$ cat config.mk
export PLATFORM = ihp-sg13g2
export DESIGN_NAME = mem_port_arbiter_flat
export DESIGN_NICKNAME = d
export VERILOG_FILES = /design/src/rtl/mem_arb_pkg.sv /design/src/rtl/mem_port_arbiter_if.sv /design/src/rtl/mem_arb_pick.sv /design/src/rtl/mem_port_arbiter.sv /design/src/flat_wrapper.sv
export SDC_FILE = /design/constraint.sdc
export NUM_CORES = 1
export LEC_CHECK = 0
export BUFFER_PORTS_ARGS = -buffer_cell sg13g2_buf_1
export CAP_MARGIN = 10
export CORE_ASPECT_RATIO = 0.7
export CORE_MARGIN = 20
export CORE_UTILIZATION = 40
export DETAILED_ROUTE_END_ITERATION = 8
export PLACE_DENSITY_LB_ADDON = 0.08
export SETUP_SLACK_MARGIN = 0.5
export SLEW_MARGIN = 20
export SYNTH_ARGS = -nofsm -noshare
export SYNTH_HDL_FRONTEND = slang
export SYNTH_SLANG_ARGS = --single-unit
$ cat constraint.sdc
create_clock -name clk -period 1.1 [get_ports clk]
set_clock_uncertainty 0.2 [all_clocks]
set_input_delay 0.165 -clock clk [delete_from_list [all_inputs] [get_ports clk]]
set_output_delay 0.165 -clock clk [all_outputs]
set_load 0.05 [all_outputs]
$ cat src/rtl/mem_arb_pkg.sv
// mem_arb_pkg: shared types and defaults for the memory port arbiter
package mem_arb_pkg;
    typedef enum logic [1:0] {IDLE, ISSUE, WAIT, DONE} arb_state_t;
    typedef enum logic {OWN_CPU, OWN_DMA} owner_t;
    localparam int MEM_LAT_DEF = 2;
    localparam int STARVE_MAX_DEF = 4;
endpackage

$ cat src/rtl/mem_port_arbiter_if.sv
// mem_port_arbiter_if: CPU, DMA and memory-side signals of the arbiter (dma_err only with DMA_PROT_EN)
interface mem_port_arbiter_if #(
    parameter int AW = 32,
    parameter int DW = 32
) ();
    logic          cpu_req, cpu_we, cpu_ready;
    logic [AW-1:0] cpu_addr;
    logic [DW-1:0] cpu_wdata, cpu_rdata;
    logic          dma_req, dma_we, dma_ready;
    logic [AW-1:0] dma_addr;
    logic [DW-1:0] dma_wdata, dma_rdata;
    logic          mem_en, mem_we;
    logic [AW-1:0] mem_addr;
    logic [DW-1:0] mem_wdata, mem_rdata;
    logic          busy;
`ifdef DMA_PROT_EN
    logic          dma_err;
`endif
    modport slave (
        input  cpu_req, cpu_we, cpu_addr, cpu_wdata,
        output cpu_rdata, cpu_ready,
        input  dma_req, dma_we, dma_addr, dma_wdata,
        output dma_rdata, dma_ready,
        output mem_en, mem_we, mem_addr, mem_wdata,
        input  mem_rdata,
`ifdef DMA_PROT_EN
        output dma_err,
`endif
        output busy
    );
    modport master (
        output cpu_req, cpu_we, cpu_addr, cpu_wdata,
        input  cpu_rdata, cpu_ready,
        output dma_req, dma_we, dma_addr, dma_wdata,
        input  dma_rdata, dma_ready,
        input  mem_en, mem_we, mem_addr, mem_wdata,
        output mem_rdata,
`ifdef DMA_PROT_EN
        input  dma_err,
`endif
        input  busy
    );
endinterface

$ cat src/rtl/mem_arb_pick.sv
// mem_arb_pick: CPU-priority winner selection with a starvation counter that forces DMA
module mem_arb_pick import mem_arb_pkg::*; #(
    parameter int STARVE_MAX = STARVE_MAX_DEF
) (
    input  logic   clk,
    input  logic   reset,
    input  logic   cpu_req,
    input  logic   dma_req,
    input  logic   idle,
    input  logic   grant,
    output owner_t winner
);
    localparam int SW = $clog2(STARVE_MAX + 1);
    logic [SW-1:0] starve_cnt;
    assign winner = (dma_req && (!cpu_req || starve_cnt == SW'(STARVE_MAX))) ? OWN_DMA : OWN_CPU;
    // count CPU grants that made a waiting DMA lose; clear once DMA wins or stops asking
    always_ff @(posedge clk or negedge reset) begin
        if (!reset)
            starve_cnt <= '0;
        else if (idle && (!dma_req || (grant && winner == OWN_DMA)))
            starve_cnt <= '0;
        else if (grant && starve_cnt != SW'(STARVE_MAX))
            starve_cnt <= starve_cnt + 1'b1;
    end
endmodule

$ cat src/rtl/mem_port_arbiter.sv
// mem_port_arbiter: shares one fixed-latency memory port between CPU and DMA; DMA_PROT_EN adds DMA write protection
module mem_port_arbiter import mem_arb_pkg::*; #(
    parameter int AW = 32,
    parameter int DW = 32,
    parameter int MEM_LAT = MEM_LAT_DEF,
    parameter int STARVE_MAX = STARVE_MAX_DEF
`ifdef DMA_PROT_EN
    , parameter logic [AW-1:0] PROT_LIMIT = AW'(32'h0000_0400)
`endif
) (
    input logic                clk,
    input logic                reset,
    mem_port_arbiter_if.slave  bus
);
    localparam int WCW = $clog2(MEM_LAT + 1);
    arb_state_t    state;
    owner_t        owner, winner;
    logic          we_q, mem_en_q, mem_we_q, cpu_ready_q, dma_ready_q, busy_q;
    logic [AW-1:0] addr_q, sel_addr;
    logic [DW-1:0] wdata_q, rdata_q, sel_wdata;
    logic [WCW-1:0] wait_cnt;
    logic          idle, grant, sel_dma, sel_we, viol;
`ifdef DMA_PROT_EN
    logic          viol_q, err_q;
    assign viol = sel_dma && sel_we && sel_addr < PROT_LIMIT;
    assign bus.dma_err = err_q;
`else
    assign viol = 1'b0;
`endif
    assign idle      = state == IDLE;
    assign grant     = idle && (bus.cpu_req || bus.dma_req);
    assign sel_dma   = winner == OWN_DMA;
    assign sel_we    = sel_dma ? bus.dma_we : bus.cpu_we;
    assign sel_addr  = sel_dma ? bus.dma_addr : bus.cpu_addr;
    assign sel_wdata = sel_dma ? bus.dma_wdata : bus.cpu_wdata;
    assign bus.cpu_rdata = rdata_q;
    assign bus.dma_rdata = rdata_q;
    assign bus.cpu_ready = cpu_ready_q;
    assign bus.dma_ready = dma_ready_q;
    assign bus.mem_en    = mem_en_q;
    assign bus.mem_we    = mem_we_q;
    assign bus.mem_addr  = addr_q;
    assign bus.mem_wdata = wdata_q;
    assign bus.busy      = busy_q;
    mem_arb_pick #(.STARVE_MAX(STARVE_MAX)) u_pick (
        .clk     (clk),
        .reset   (reset),
        .cpu_req (bus.cpu_req),
        .dma_req (bus.dma_req),
        .idle    (idle),
        .grant   (grant),
        .winner  (winner)
    );
    // issue/wait/done sequencer; strobes are registered so they line up with the state they belong to
    always_ff @(posedge clk or negedge reset) begin
        if (!reset) begin
            state       <= IDLE;
            owner       <= OWN_CPU;
            we_q        <= 1'b0;
            addr_q      <= '0;
            wdata_q     <= '0;
            rdata_q     <= '0;
            wait_cnt    <= '0;
            mem_en_q    <= 1'b0;
            mem_we_q    <= 1'b0;
            cpu_ready_q <= 1'b0;
            dma_ready_q <= 1'b0;
            busy_q      <= 1'b0;
`ifdef DMA_PROT_EN
            viol_q      <= 1'b0;
            err_q       <= 1'b0;
`endif
        end else begin
            mem_en_q    <= 1'b0;
            mem_we_q    <= 1'b0;
            cpu_ready_q <= 1'b0;
            dma_ready_q <= 1'b0;
`ifdef DMA_PROT_EN
            err_q       <= 1'b0;
`endif
            case (state)
                IDLE: if (grant) begin
                    state    <= ISSUE;
                    owner    <= winner;
                    we_q     <= sel_we;
                    addr_q   <= sel_addr;
                    wdata_q  <= sel_wdata;
                    mem_en_q <= !viol;
                    mem_we_q <= sel_we && !viol;
                    busy_q   <= 1'b1;
`ifdef DMA_PROT_EN
                    viol_q   <= viol;
`endif
                end
                ISSUE: begin
                    state       <= we_q ? DONE : WAIT;
                    wait_cnt    <= WCW'(1);
                    cpu_ready_q <= we_q && owner == OWN_CPU;
                    dma_ready_q <= we_q && owner == OWN_DMA;
`ifdef DMA_PROT_EN
                    err_q       <= viol_q;
`endif
                end
                WAIT: if (wait_cnt == WCW'(MEM_LAT)) begin
                    state       <= DONE;
                    rdata_q     <= bus.mem_rdata;
                    cpu_ready_q <= owner == OWN_CPU;
                    dma_ready_q <= owner == OWN_DMA;
                end else begin
                    wait_cnt <= wait_cnt + 1'b1;
                end
                DONE: begin
                    state  <= IDLE;
                    busy_q <= 1'b0;
                end
                default: state <= IDLE;
            endcase
        end
    end
endmodule

$ cat src/flat_wrapper.sv
// flat-port wrapper written by rule: the top's interface ports become plain ports
module mem_port_arbiter_flat import mem_arb_pkg::*;
#(
    parameter int AW = 32,
    parameter int DW = 32,
    parameter int MEM_LAT = MEM_LAT_DEF,
    parameter int STARVE_MAX = STARVE_MAX_DEF

)
  (clk, reset, bus_cpu_req, bus_cpu_we, bus_cpu_addr, bus_cpu_wdata, bus_cpu_rdata, bus_cpu_ready, bus_dma_req, bus_dma_we, bus_dma_addr, bus_dma_wdata, bus_dma_rdata, bus_dma_ready, bus_mem_en, bus_mem_we, bus_mem_addr, bus_mem_wdata, bus_mem_rdata, bus_busy);
  mem_port_arbiter_if #(.AW(AW), .DW(DW)) bus_i ();
  input logic clk;
  input logic reset;
  input wire logic [$bits(bus_i.cpu_req)-1:0] bus_cpu_req;
  input wire logic [$bits(bus_i.cpu_we)-1:0] bus_cpu_we;
  input wire logic [$bits(bus_i.cpu_addr)-1:0] bus_cpu_addr;
  input wire logic [$bits(bus_i.cpu_wdata)-1:0] bus_cpu_wdata;
  output wire logic [$bits(bus_i.cpu_rdata)-1:0] bus_cpu_rdata;
  output wire logic [$bits(bus_i.cpu_ready)-1:0] bus_cpu_ready;
  input wire logic [$bits(bus_i.dma_req)-1:0] bus_dma_req;
  input wire logic [$bits(bus_i.dma_we)-1:0] bus_dma_we;
  input wire logic [$bits(bus_i.dma_addr)-1:0] bus_dma_addr;
  input wire logic [$bits(bus_i.dma_wdata)-1:0] bus_dma_wdata;
  output wire logic [$bits(bus_i.dma_rdata)-1:0] bus_dma_rdata;
  output wire logic [$bits(bus_i.dma_ready)-1:0] bus_dma_ready;
  output wire logic [$bits(bus_i.mem_en)-1:0] bus_mem_en;
  output wire logic [$bits(bus_i.mem_we)-1:0] bus_mem_we;
  output wire logic [$bits(bus_i.mem_addr)-1:0] bus_mem_addr;
  output wire logic [$bits(bus_i.mem_wdata)-1:0] bus_mem_wdata;
  input wire logic [$bits(bus_i.mem_rdata)-1:0] bus_mem_rdata;
  output wire logic [$bits(bus_i.busy)-1:0] bus_busy;
  assign bus_i.cpu_req = bus_cpu_req;
  assign bus_i.cpu_we = bus_cpu_we;
  assign bus_i.cpu_addr = bus_cpu_addr;
  assign bus_i.cpu_wdata = bus_cpu_wdata;
  assign bus_cpu_rdata = bus_i.cpu_rdata;
  assign bus_cpu_ready = bus_i.cpu_ready;
  assign bus_i.dma_req = bus_dma_req;
  assign bus_i.dma_we = bus_dma_we;
  assign bus_i.dma_addr = bus_dma_addr;
  assign bus_i.dma_wdata = bus_dma_wdata;
  assign bus_dma_rdata = bus_i.dma_rdata;
  assign bus_dma_ready = bus_i.dma_ready;
  assign bus_mem_en = bus_i.mem_en;
  assign bus_mem_we = bus_i.mem_we;
  assign bus_mem_addr = bus_i.mem_addr;
  assign bus_mem_wdata = bus_i.mem_wdata;
  assign bus_i.mem_rdata = bus_mem_rdata;
  assign bus_busy = bus_i.busy;
  mem_port_arbiter #(.AW(AW), .DW(DW), .MEM_LAT(MEM_LAT), .STARVE_MAX(STARVE_MAX)) u_core (.clk(clk), .reset(reset), .bus(bus_i));
endmodule
### After elaboration in Yosys (flattened, before gate mapping)

Cells that the tools add are included.

* add/sub/neg operators: 2
* multiply operators: 0
* div/mod/pow operators: 0
* order comparisons: 0
* eq/ne operators: 9
* shifts and indexed selects: 0
* mux-type cells: 22
* bitwise operators: 1
* reduce and logical (&&, ||, !) cells: 21

Operators with widths (count)
* $mux 32: 2
* $mux 1: 10
* $reduce_and 2->1: 5
* $pmux 2 s4: 1
* $logic_and 1x1->1: 7
* $eq 2x2->1 const B: 3
* $mux 2: 3
* $mux 3: 2
* $pmux 1 s2: 3
* $reduce_bool 2->1: 3
* $ne 2x2->1 const B: 2
* $pmux 2 s2: 1
* $add 3x1->3 const B: 1
* $eq 3x3->1 const B: 1
* $logic_or 1x1->1: 3
* $ne 3x3->1 const B: 1
* $add 2x1->2 const B: 1
* $eq 2x1->1 const B: 1
* $logic_not 1->1: 2
* $logic_not 2->1: 1
* $ne 2x1->1 const B: 1
* $not 1->1: 1

* register bits: 110
* latch bits: 0
* RAM bits: 0
* memory bits (read-only): 0
* input bits: 166
* logic and storage cells: 68
* memories: 0

### Depth between registers and ports, before layout

Gate-level depths: netlist (run 1).

* word-level depth: 8
* gate-level depth with buffers: 8
* depth with buffers taken out: 4

### By module

From an unflattened synthesis (run 1), not the netlist that was laid out.

* cells, all modules: 371
* area total of the unflattened synthesis: 9571.0 µm²

By module, submodules not included
* mem_port_arbiter: times used 1, cells each 350, area each 9255.3 µm², seq. area each 5241.8 µm²
* mem_arb_pick: times used 1, cells each 21, area each 315.7 µm², seq. area each 147.0 µm²

### Worst setup path before layout (run 1)

Ideal clock, no wire load.

* kind: register to register
* start point: reg u_core.u_pick.starve_cnt[2]
* end point: reg u_core.wdata_q[4], in the netlist u_core.bus.mem_wdata[4]
* data arrival time: 0.785 ns
* required time: 0.773 ns
* setup slack: -0.012 ns
* cell stages (with the launch flop): 8
* clock period less this slack: 1.112 ns
* cells stage by stage: dfrbpq_1 -> nor2b_1 -> a21o_1 -> buf_2 -> buf_8 -> buf_8 -> a21oi_1 -> a22oi_1

* longest elaborated chain between the ends: 5

Ends and longest elaborated chain
* start, declared: line mem_arb_pick.sv:14 `logic [SW-1:0] starve_cnt;`
* start signal, assigned: line mem_arb_pick.sv:23 `starve_cnt <= starve_cnt + 1'b1;`
* $eq 3x3->1: line mem_arb_pick.sv:15 `assign winner = (dma_req && (!cpu_req || starve_cnt == SW'(STARVE_MAX))) ? OWN_DMA : OWN_CPU;`
* $logic_or 1x1->1: line mem_arb_pick.sv:15
* $logic_and 1x1->1: line mem_arb_pick.sv:15
* $mux 1: line mem_arb_pick.sv:15
* $mux 32: line mem_port_arbiter.sv:35 `assign sel_wdata = sel_dma ? bus.dma_wdata : bus.cpu_wdata;`
* end signal, assigned: line mem_port_arbiter.sv:87 `wdata_q <= sel_wdata;`
* end, declared: line mem_port_arbiter.sv:20 `logic [DW-1:0] wdata_q, rdata_q, sel_wdata;`

Every way passes these cells.
A chain may end at the register's enable or synchronous reset.

### Final worst setup path (run 1)

* start point: reg u_core.u_pick.starve_cnt[2]
* end point: reg u_core.wdata_q[21], in the netlist u_core.bus.mem_wdata[21]

Same word-level chain as after synthesis.

==> results of run 1 <==
[final cells by class]
| class | count | area, um2 | area share [%] |
|---|---|---|---|
| clock buffers | 21 | 778.4 | 4.453 |
| multi-input cells | 273 | 3173 | 18.16 |
| clock inverters | 2 | 10.89 | 0.06229 |
| inverters | 69 | 379.2 | 2.170 |
| repair buffers | 508 | 7555 | 43.23 |
| flip-flops and latches | 110 | 5581 | 31.93 |
[cells in the final DEF, fill, tap and decap left out]
cell      Yosys  layout
nor2_1        5       4
buf_1        34     268
nor2_2        1       2
nor2b_1       4       3
nand2_2       0      12
buf_16        0      37
inv_1        69      69
mux2_1       32      32
nor3_2        0       1
nand4_1       2       2
dfrbpq_1    110       4
nand3_1       4       4
nand2b_1      2       2
nand2b_2      1       1
nor4_2        0       1
inv_2         0       2
and2_1        1       1
a21o_1        3       3
o21ai_1       7       7
a21oi_1      61      13
a22oi_1      66      66
buf_4         9      12
nand3b_1      1       1
a21oi_2      10      58
buf_2        18      32
buf_8         7     180
xor2_1        1       1
nand2_1      69      57
dfrbpq_2      0     106
nor2b_2       1       2
[kinds of logic (layout without fill, tap and decap cells)]
logic type / after synthesis / count (layout)
buffers and inverters: 137 / 600
flip-flops: 110 / 110
AND/OR/NAND/NOR: 93 / 93
AO/OA/AOI/OAI: 147 / 147
multiplexers: 32 / 32
XOR/XNOR: 1 / 1
[worst register-to-register path: cells and delay by family (launching register included)]
family | cells | stage delay, ps
AOI/OAI and AO/OA | 3 | 330
buffers and inverters | 3 | 250
DFF | 1 | 180
and+or+nand+nor | 1 | 110
[power by group through the flow]
stage,combinational [mW],clock [mW],sequential (mW)
6_report,14.8,3.38,9.69
5_1_grt,15.4,3.60,9.83
4_1_cts,13.7,3.44,9.64
3_5_place_dp,9.05,0,9.18
3_3_place_gp,8.96,0,9.14
2_1_floorplan,4.68,0,12.1
[per-stage QoR]
step                      setup TNS, ps  setup WS, ps  power (mW)  cells
after CTS                         -3477        -83.46       26.76    942
after detailed placement          -7952        -171.6       18.23    852
final                             -5198        -117.0       27.84    983
after global placement            -7063        -123.3       18.09    852
after global routing             -10630        -160.4       28.84    983
after floorplan                       0         16.43       16.80    520
[metal layers]
layer   GRT usage, %  wire [um]
Metal2         25.46      16580
Metal3         15.60      12530
Metal4       0.07031        955
Metal5             0          5
[sequential cells by signal, summed over array words and instances, names as in the netlist, 2 cells and up]
name	count
u_core.state	2
u_core.bus.cpu_rdata	32
u_core.u_pick.starve_cnt	3
u_core.bus.mem_wdata	32
u_core.bus.mem_addr	32
u_core.wait_cnt	2
[worst paths after layout]
check / start / to / slack [ps] / cells past startpoint
worst max-delay path: u_core.u_pick.starve_cnt[2] / u_core.bus.mem_wdata[21] / -120 / 7
worst max register to register: u_core.u_pick.starve_cnt[2] / u_core.bus.mem_wdata[21] / -120 / 7
worst min register to register: u_core.owner / u_core.bus.cpu_ready / 70 / 1
min in group asynchronous: reset / u_core.bus.mem_addr[10] / -30 / 2
max in group asynchronous: reset / u_core.bus.cpu_rdata[14] / 500 / 4
worst min-delay path: bus_cpu_addr[28] / u_core.bus.mem_addr[28] / -170 / 3
[what timing repair did]
item / in CTS / in global routing
pin swaps: 30 / 87
cloned: 0 / 0
endpoints found under the setup margin: 320 / 257
setup buffers: 67 / 41
resized for setup: 472 / 105
hold endpoints to repair: 103 / 103
==> impl_metrics.env, run 1 <==
export IMPL_grt_max_degree=17
export IMPL_fillCellCount=860
export IMPL_htreeDepth=4
export IMPL_place_gp_congestion=0.6059
export IMPL_grt_pass1_wl_mm=41.89
export IMPL_drv_slew=0
export IMPL_fin_crit_ps=1217
export IMPL_yosysWarnings=1
export IMPL_post_route_drc_count=0
export IMPL_path_class="register to register"
export IMPL_dieArea_mm2=0.03729
export IMPL_avgSynthCellArea_um2=17.91
export IMPL_worstSkewPairLatency_ps=300
export IMPL_p_int_mw=18.31
export IMPL_cts_sinks=110
export IMPL_crit_family="compound AO/OA/AOI/OAI gates"
export IMPL_sw_frac_of_total_pct=34.21
export IMPL_nWellTaps=0
export IMPL_antenna_cells=0
export IMPL_synthMuxAreaShare_pct=6.236
export IMPL_ys_seq_area_share_pct=57.88
export IMPL_worst_hold_path_type="input pin to register"
export IMPL_fin_nets=1145
export IMPL_fmax_mhz=821.7
export IMPL_ios=299
export IMPL_drtAntennaViolNets=0
export IMPL_hold_viol=103
export IMPL_relSlewSlack_pct=93.15
export IMPL_synthCells=520
export IMPL_antenna_found_initial=0
export IMPL_synth_seq_cells=110
export IMPL_num_vias=5356
export IMPL_routed_wl_mm=30.07
export IMPL_fin_ws_ps=-117.0
export IMPL_clk_pin_slew_ps=30
export IMPL_vias_per_cell=5.449
export IMPL_critical_path_max_fanout=8
export IMPL_critPathCaptureType="register"
export IMPL_overflow=0
export IMPL_clock_path_buffers=2
export IMPL_hold_slack_ps=-169.3
export IMPL_yosys_area_share_simple_pct=7.834
export IMPL_drv_fanout=1
export IMPL_first_iter_violations=244
export IMPL_cp_required_ps=1050
export IMPL_synth_compound_area_share_pct=16.28
export IMPL_slowest_stage="dfrbpq_2"
export IMPL_synthMostInstantiatedCell="dfrbpq_1"
export IMPL_worstPathCellList="nor2b_2, a21o_1, buf_8, buf_16, buf_16, a21oi_2, a22oi_1"
export IMPL_outcome="finished with violations"
export IMPL_cap_viol_max_count=0
export IMPL_worstMarginPinSlew_ps=171.8
export IMPL_worst_setup_path_start_kind="register"
export IMPL_row_count=33
export IMPL_first_pass_iters=6
export IMPL_rsz0062_at_grt="true"
export IMPL_path_common_cell="buf_16"
export IMPL_p_sw_mw=9.523
export IMPL_ys_top_cells_by_area="dfrbpq_1, a22oi_1, mux2_1"
export IMPL_synth_comb_area_leader="compound AO/OA/AOI/OAI gates"
export IMPL_violations="hold timing, fanout limit, setup timing"
export IMPL_power_leakage_nw=558.9
export IMPL_dp_hpwl_mm=21.61
export IMPL_setup_viol_count_final=99
export IMPL_yosys_area_top_type="dfrbpq_1"
export IMPL_path_buf_inv=3
export IMPL_syn_area_mm2=0.009313
export IMPL_powerDensity_mw_per_mm2=1593
export IMPL_initial_core_util_pct=41.04
export IMPL_vdd_drop_max_mv=31.32
export IMPL_pwr_share_comb_pct=53.0
export IMPL_routedWlPerCell_um=30.59
export IMPL_critical_path_arrival_ps=1170
export IMPL_syn_to_final_growth_pct=87.67
export IMPL_ys_types=26
export IMPL_p_seq_share_pct=34.8
export IMPL_finish_utilization_pct=77.02
export IMPL_core_area_mm2=0.02269
export IMPL_final_area_mm2=0.01748
export IMPL_die_w_um=222.4
export IMPL_grt_pass1_vias=5539
export IMPL_placed_area_mm2=0.01237
export IMPL_die_y_um=167.7
export IMPL_numCtsBuffers=17
export IMPL_ys_flop_type="dfrbpq_1"
export IMPL_gr_usage_all_layers_pct=10.04
export IMPL_synth_xor_area_share_pct=0.1559
export IMPL_tritoncts="built"
export IMPL_period_share_pct=110.6
export IMPL_clockRootBuffer="buf_8"
export IMPL_yosys_area_top_type_share_pct=57.88
export IMPL_cpPeakStageDelay_ps=180
export IMPL_layout_drive_gt1_share_pct=45.37
export IMPL_synth_common_cells="dfrbpq_1, inv_1, nand2_1, a22oi_1, a21oi_1"
export IMPL_port_buffers=298
export IMPL_syn_num_nets=686
export IMPL_pwr_share_clk_pct=12.2
Power figures use the tool's default switching activity.
==> run 2, diff against run 1 <==
--- a/config.mk
+++ b/config.mk
@@ -11,8 +11,9 @@
 export CORE_MARGIN = 20
 export CORE_UTILIZATION = 40
 export DETAILED_ROUTE_END_ITERATION = 8
-export PLACE_DENSITY_LB_ADDON = 0.08
+export PLACE_DENSITY = 0.74
 export SETUP_SLACK_MARGIN = 0.5
+export SKIP_CTS_REPAIR_TIMING = 1
 export SLEW_MARGIN = 20
 export SYNTH_ARGS = -nofsm -noshare
 export SYNTH_HDL_FRONTEND = slang
==> run 2 against run 1 <==
  * Total power is 2.4% lower
  * The run still ends with hold timing, fanout limit, setup timing unresolved
  * Sequential share of layout area is 2.1 points higher
  * Largest cell class unchanged
  * First-iteration DRC count is 26% higher
  * Design area is 6.2% lower
  * Wire length is 0.68% lower
==> impl_metrics.env, run 2 (synthesis results as in run 1) <==
export IMPL_outcome="finished with violations"
export IMPL_violations="hold timing, fanout limit, setup timing"
export IMPL_clock_path_buffers=2
export IMPL_syn_to_final_growth_pct=76.06
export IMPL_overflow=0
export IMPL_finalSetupTns_ps=-4794
export IMPL_core_area_mm2=0.02269
export IMPL_die_y_um=167.7
export IMPL_fmax_mhz=824.2
export IMPL_worst_setup_path_start_kind="register"
export IMPL_use_metal2_pct=18.64
export IMPL_multiInputGateArea_mm2=0.003026
export IMPL_fin_nets=1090
export IMPL_port_buffers=298
export IMPL_worstSkewPairLatency_ps=300
export IMPL_critical_path_max_fanout=8
export IMPL_drtAntennaViolNets=0
export IMPL_gr_usage_all_layers_pct=8.590
export IMPL_cp_required_ps=1070
export IMPL_setup_viol_count_final=96
export IMPL_die_w_um=222.4
export IMPL_critical_path_arrival_ps=1180
export IMPL_grt_max_degree=17
export IMPL_relSlewSlack_pct=93.22
export IMPL_cts_sinks=110
export IMPL_row_count=33
export IMPL_fin_crit_ps=1213
export IMPL_layout_drive_gt1_share_pct=41.86
export IMPL_p_seq_share_pct=35.7
export IMPL_dp_cells=857
export IMPL_dp_hpwl_mm=20.84
export IMPL_p_int_mw=17.78
export IMPL_vias_per_cell=5.640
export IMPL_first_iter_violations=307
export IMPL_final_area_mm2=0.01640
export IMPL_post_route_drc_count=0
export IMPL_grt_pass1_wl_mm=36.16
export IMPL_sw_frac_of_total_pct=34.57
export IMPL_drv_slew=0
export IMPL_tritoncts="built"
export IMPL_routed_wl_mm=29.86
export IMPL_place_gp_congestion=0.6271
export IMPL_metal3_length_mm=13.40
export IMPL_vdd_drop_max_mv=43.27
export IMPL_routedWlPerCell_um=32.22
export IMPL_placed_area_mm2=0.01229
export IMPL_final_common_cell="buf_1"
export IMPL_hold_slack_ps=-167.7
export IMPL_dieArea_mm2=0.03729
export IMPL_numCtsBuffers=17
export IMPL_hold_viol=101
export IMPL_grt_busiest_layer="Metal2"
export IMPL_grtUsagemetal4_pct=0
export IMPL_first_pass_iters=4
export IMPL_htreeDepth=4
export IMPL_antenna_cells=0
export IMPL_grt_util_metal3_pct=15.90
export IMPL_clk_pin_slew_ps=30
export IMPL_stdcell_count=927
export IMPL_grt_pass1_vias=5120
export IMPL_route_metal4_wl_um=820
export IMPL_fin_ws_ps=-113.3
export IMPL_ios=299
export IMPL_antenna_found_initial=0
export IMPL_nWellTaps=0
export IMPL_clockRootBuffer="buf_8"
export IMPL_worstMarginPinSlew_ps=170.1
export IMPL_power_leakage_nw=612.8
export IMPL_metal2_length_mm=15.62
export IMPL_pwr_share_comb_pct=51.9
export IMPL_period_share_pct=110.3
export IMPL_p_sw_mw=9.392
export IMPL_path_class="register to register"
export IMPL_drv_fanout=1
export IMPL_post_place_ws_ps=-317.0
export IMPL_critPathCaptureType="register"
export IMPL_cap_viol_max_count=0
export IMPL_worst_hold_path_type="input pin to register"
export IMPL_initial_core_util_pct=41.04
export IMPL_pwr_share_clk_pct=12.4
export IMPL_final_cell_mix="buf_1, buf_8, dfrbpq_2"
export IMPL_powerDensity_mw_per_mm2=1657
export IMPL_rsz0062_at_grt="true"
export IMPL_fillCellCount=877
export IMPL_num_vias=5228
export IMPL_register_area_mm2=0.005581
==> run 2: layout make-up <==
cell class / count / share of cell area (%)
clock buffers: 20 / 4.703
clock inverters: 2 / 0.06639
inverters: 69 / 2.446
multi-input cells: 273 / 18.46
flip-flops and latches: 110 / 34.04
repair buffers: 453 / 40.29
==> run 2: power groups by stage <==
stage	logic [mW]	registers [mW]	clock network, mW
3_5_place_dp	8.96	9.13	0
2_1_floorplan	4.68	12.1	0
6_report	14.1	9.71	3.36
3_3_place_gp	8.90	9.08	0
5_1_grt	14.7	9.85	3.55
4_1_cts	9.01	9.09	3.40
==> run 2: worst max-delay path, stage by stage, from the launching register on <==
cell	delay, ps
dfrbpq_2	210
nor2_2	90
nand2b_2	110
buf_8	110
buf_16	80
buf_2	100
a21oi_1	110
a22oi_1	70
==> run 2: metrics by stage <==
stage | total power, mW | utilization [%] | hold WS [ps]
floorplan | 16.80 | - | 41.61
global placement | 17.97 | 54.11 | 59.75
detailed placement | 18.09 | 54.14 | 66.17
CTS | 21.50 | 57.58 | -189.7
global route | 28.10 | 72.26 | -187.4
finish | 27.17 | 72.26 | -167.7
==> run 2: final timing paths <==
kind	start	to	slack (ps)	cells after the start
worst min-delay path	bus_cpu_wdata[0]	u_core.bus.mem_wdata[0]	-170	3
max in group asynchronous	reset	u_core.bus.mem_addr[28]	510	4
worst max-delay path	u_core.state[0]	u_core.bus.mem_addr[23]	-110	7
worst min register to register	u_core.owner	u_core.bus.cpu_ready	80	1
min in group asynchronous	reset	u_core.bus.cpu_rdata[7]	-50	2
worst max register to register	u_core.state[0]	u_core.bus.mem_addr[23]	-110	7
==> run 2: per-layer routing <==
metal / share of wire [%] / vias up
Metal5: 0.064 / -
Metal4: 2.7 / 8
Metal3: 45 / 144
Metal2: 52 / 2459
Metal1: - / 2617
==> run 3, diff against run 2 <==
--- a/config.mk
+++ b/config.mk
@@ -5,13 +5,11 @@
 export SDC_FILE = /design/constraint.sdc
 export NUM_CORES = 1
 export LEC_CHECK = 0
-export BUFFER_PORTS_ARGS = -buffer_cell sg13g2_buf_1
 export CAP_MARGIN = 10
-export CORE_ASPECT_RATIO = 0.7
 export CORE_MARGIN = 20
 export CORE_UTILIZATION = 40
 export DETAILED_ROUTE_END_ITERATION = 8
-export PLACE_DENSITY = 0.74
+export DONT_BUFFER_PORTS = 1
 export SETUP_SLACK_MARGIN = 0.5
 export SKIP_CTS_REPAIR_TIMING = 1
 export SLEW_MARGIN = 20
==> run 3 against run 2 <==
  * Critical path depth grew 1
  * Sequential power grew 18%
  * Total power shrank 15%
  * Via count shrank 24%
  * Critical path type unchanged
  * Non-clock buffer count shrank 320
  * The flow still finishes with violations (hold timing, fanout limit, setup timing)
  * Sequential cell count is the same
  * Wire length shrank 21%
  * Critical endpoint is now u_core.bus.mem_addr[8]
==> impl_metrics.env, run 3 (synthesis results as in run 1) <==
export IMPL_outcome="finished with violations"
export IMPL_violations="hold timing, fanout limit, setup timing"
export IMPL_grt_pass1_vias=3916
export IMPL_ios=299
export IMPL_vias_per_cell=6.515
export IMPL_path_class="register to register"
export IMPL_antenna_found_initial=0
export IMPL_routedWlPerCell_um=38.89
export IMPL_worst_setup_path_start_kind="register"
export IMPL_rrSetupSlack_ps=-120
export IMPL_period_share_pct=110.5
export IMPL_grt_pass1_wl_mm=31.24
export IMPL_critical_path_max_fanout=8
export IMPL_finish_utilization_pct=56.02
export IMPL_antenna_cells=0
export IMPL_post_route_drc_count=0
export IMPL_relSlewSlack_pct=93.09
export IMPL_final_cell_mix="dfrbpq_2, inv_1, nand2_1"
export IMPL_dp_hpwl_mm=17.92
export IMPL_die_w_um=192.6
export IMPL_nWellTaps=0
export IMPL_power_leakage_nw=758.3
export IMPL_dp_cells=562
export IMPL_place_gp_congestion=0.6273
export IMPL_initial_core_util_pct=41.52
export IMPL_layout_drive_gt1_share_pct=42.27
export IMPL_worstMarginPinSlew_ps=173.4
export IMPL_drtAntennaViolNets=0
export IMPL_fin_crit_ps=1216
export IMPL_placed_area_mm2=0.01018
export IMPL_clock_path_buffers=2
export IMPL_fin_nets=770
export IMPL_first_pass_iters=4
export IMPL_clockRootBuffer="buf_8"
export IMPL_final_common_cell="dfrbpq_2"
export IMPL_hold_slack_ps=-230.9
export IMPL_rsz0062_at_grt="true"
export IMPL_cp_required_ps=1070
export IMPL_gr_usage_all_layers_pct=7.772
export IMPL_overflow=0
export IMPL_first_iter_violations=170
export IMPL_powerDensity_mw_per_mm2=1828
export IMPL_numCtsBuffers=17
export IMPL_fmax_mhz=822.4
export IMPL_worstSkewPairLatency_ps=300
export IMPL_r2r_start="u_core.u_pick.starve_cnt[0]"
export IMPL_dieArea_mm2=0.03709
export IMPL_core_area_mm2=0.02243
export IMPL_drv_slew=0
export IMPL_clk_pin_slew_ps=30
export IMPL_drv_fanout=1
export IMPL_tritoncts="built"
export IMPL_critPathCaptureType="register"
export IMPL_hold_viol=210
export IMPL_final_area_mm2=0.01257
export IMPL_post_place_ws_ps=-414.5
export IMPL_stdcell_count=608
export IMPL_syn_to_final_growth_pct=34.93
export IMPL_setup_viol_count_final=77
export IMPL_r2r_cells=8
export IMPL_row_count=39
export IMPL_critical_path_arrival_ps=1180
export IMPL_r2r_end="u_core.bus.mem_addr[8]"
export IMPL_grt_max_degree=111
export IMPL_cap_viol_max_count=0
export IMPL_htreeDepth=4
export IMPL_fin_ws_ps=-115.9
export IMPL_port_buffers=0
export IMPL_num_vias=3961
export IMPL_cts_sinks=110
export IMPL_vdd_drop_max_mv=26.24
export IMPL_routed_wl_mm=23.65
export IMPL_worst_hold_path_type="input pin to asynchronous set/reset pin"
export IMPL_die_y_um=192.6
## run 3: metrics by stage
stage | TNS (ps) | total power [mW] | hold WS (ps)
final | -5087 | 22.97 | -230.9
after global routing | -11190 | 23.84 | -258.0
after CTS | -19290 | 20.72 | -257.2
after detailed placement | -18880 | 17.31 | 53.96
after global placement | -7393 | 17.14 | 51.14
after floorplan | 0 | 16.80 | 41.61
## run 3: layout make-up
type,count,area (um2)
flip-flops and latches,110,5579
clock buffers,21,778.4
repair buffers,133,2816
inverters,69,379.2
multi-input cells,273,3003
clock inverters,2,10.89
fillers,1104,9865
## run 3: critical path: stages, from the launching register on
cell and delay (ps):
dfrbpq_2 180, nor2b_2 60, buf_1 90, a21o_2 140, buf_8 100, buf_16 80
buf_8 70, a21oi_2 60, a22oi_1 90
## run 3: power by group
part	internal, mW	switching (mW)	total, mW
logic	4.01	4.08	8.09
registers	8.45	3.07	11.5
clock network	2.22	1.13	3.36
## run 3: worst max-delay path by stage
stage / depth (start not counted) / endpoint / start / slack (ps)
2_1_floorplan: 8 / u_core.bus.mem_addr[25] / u_core.state[1] / 20
3_3_place_gp: 6 / u_core.bus.mem_addr[19] / bus_dma_req / -170
3_5_place_dp: 8 / u_core.bus.mem_addr[10] / bus_dma_req / -410
4_1_cts: 8 / u_core.bus.mem_addr[10] / u_core.u_pick.starve_cnt[0] / -410
5_1_grt: 8 / u_core.bus.mem_wdata[10] / u_core.u_pick.starve_cnt[0] / -190
6_report: 8 / u_core.bus.mem_addr[8] / u_core.u_pick.starve_cnt[0] / -120
## run 3: per-layer routing
metal | vias to the layer above | routed length [um] | track usage [%]
Metal4 | 2 | 222 | 0.01212
Metal3 | 77 | 11300 | 13.38
Metal1 | 1985 | - | -
Metal5 | - | 7 | 0
Metal2 | 1897 | 12120 | 18.19
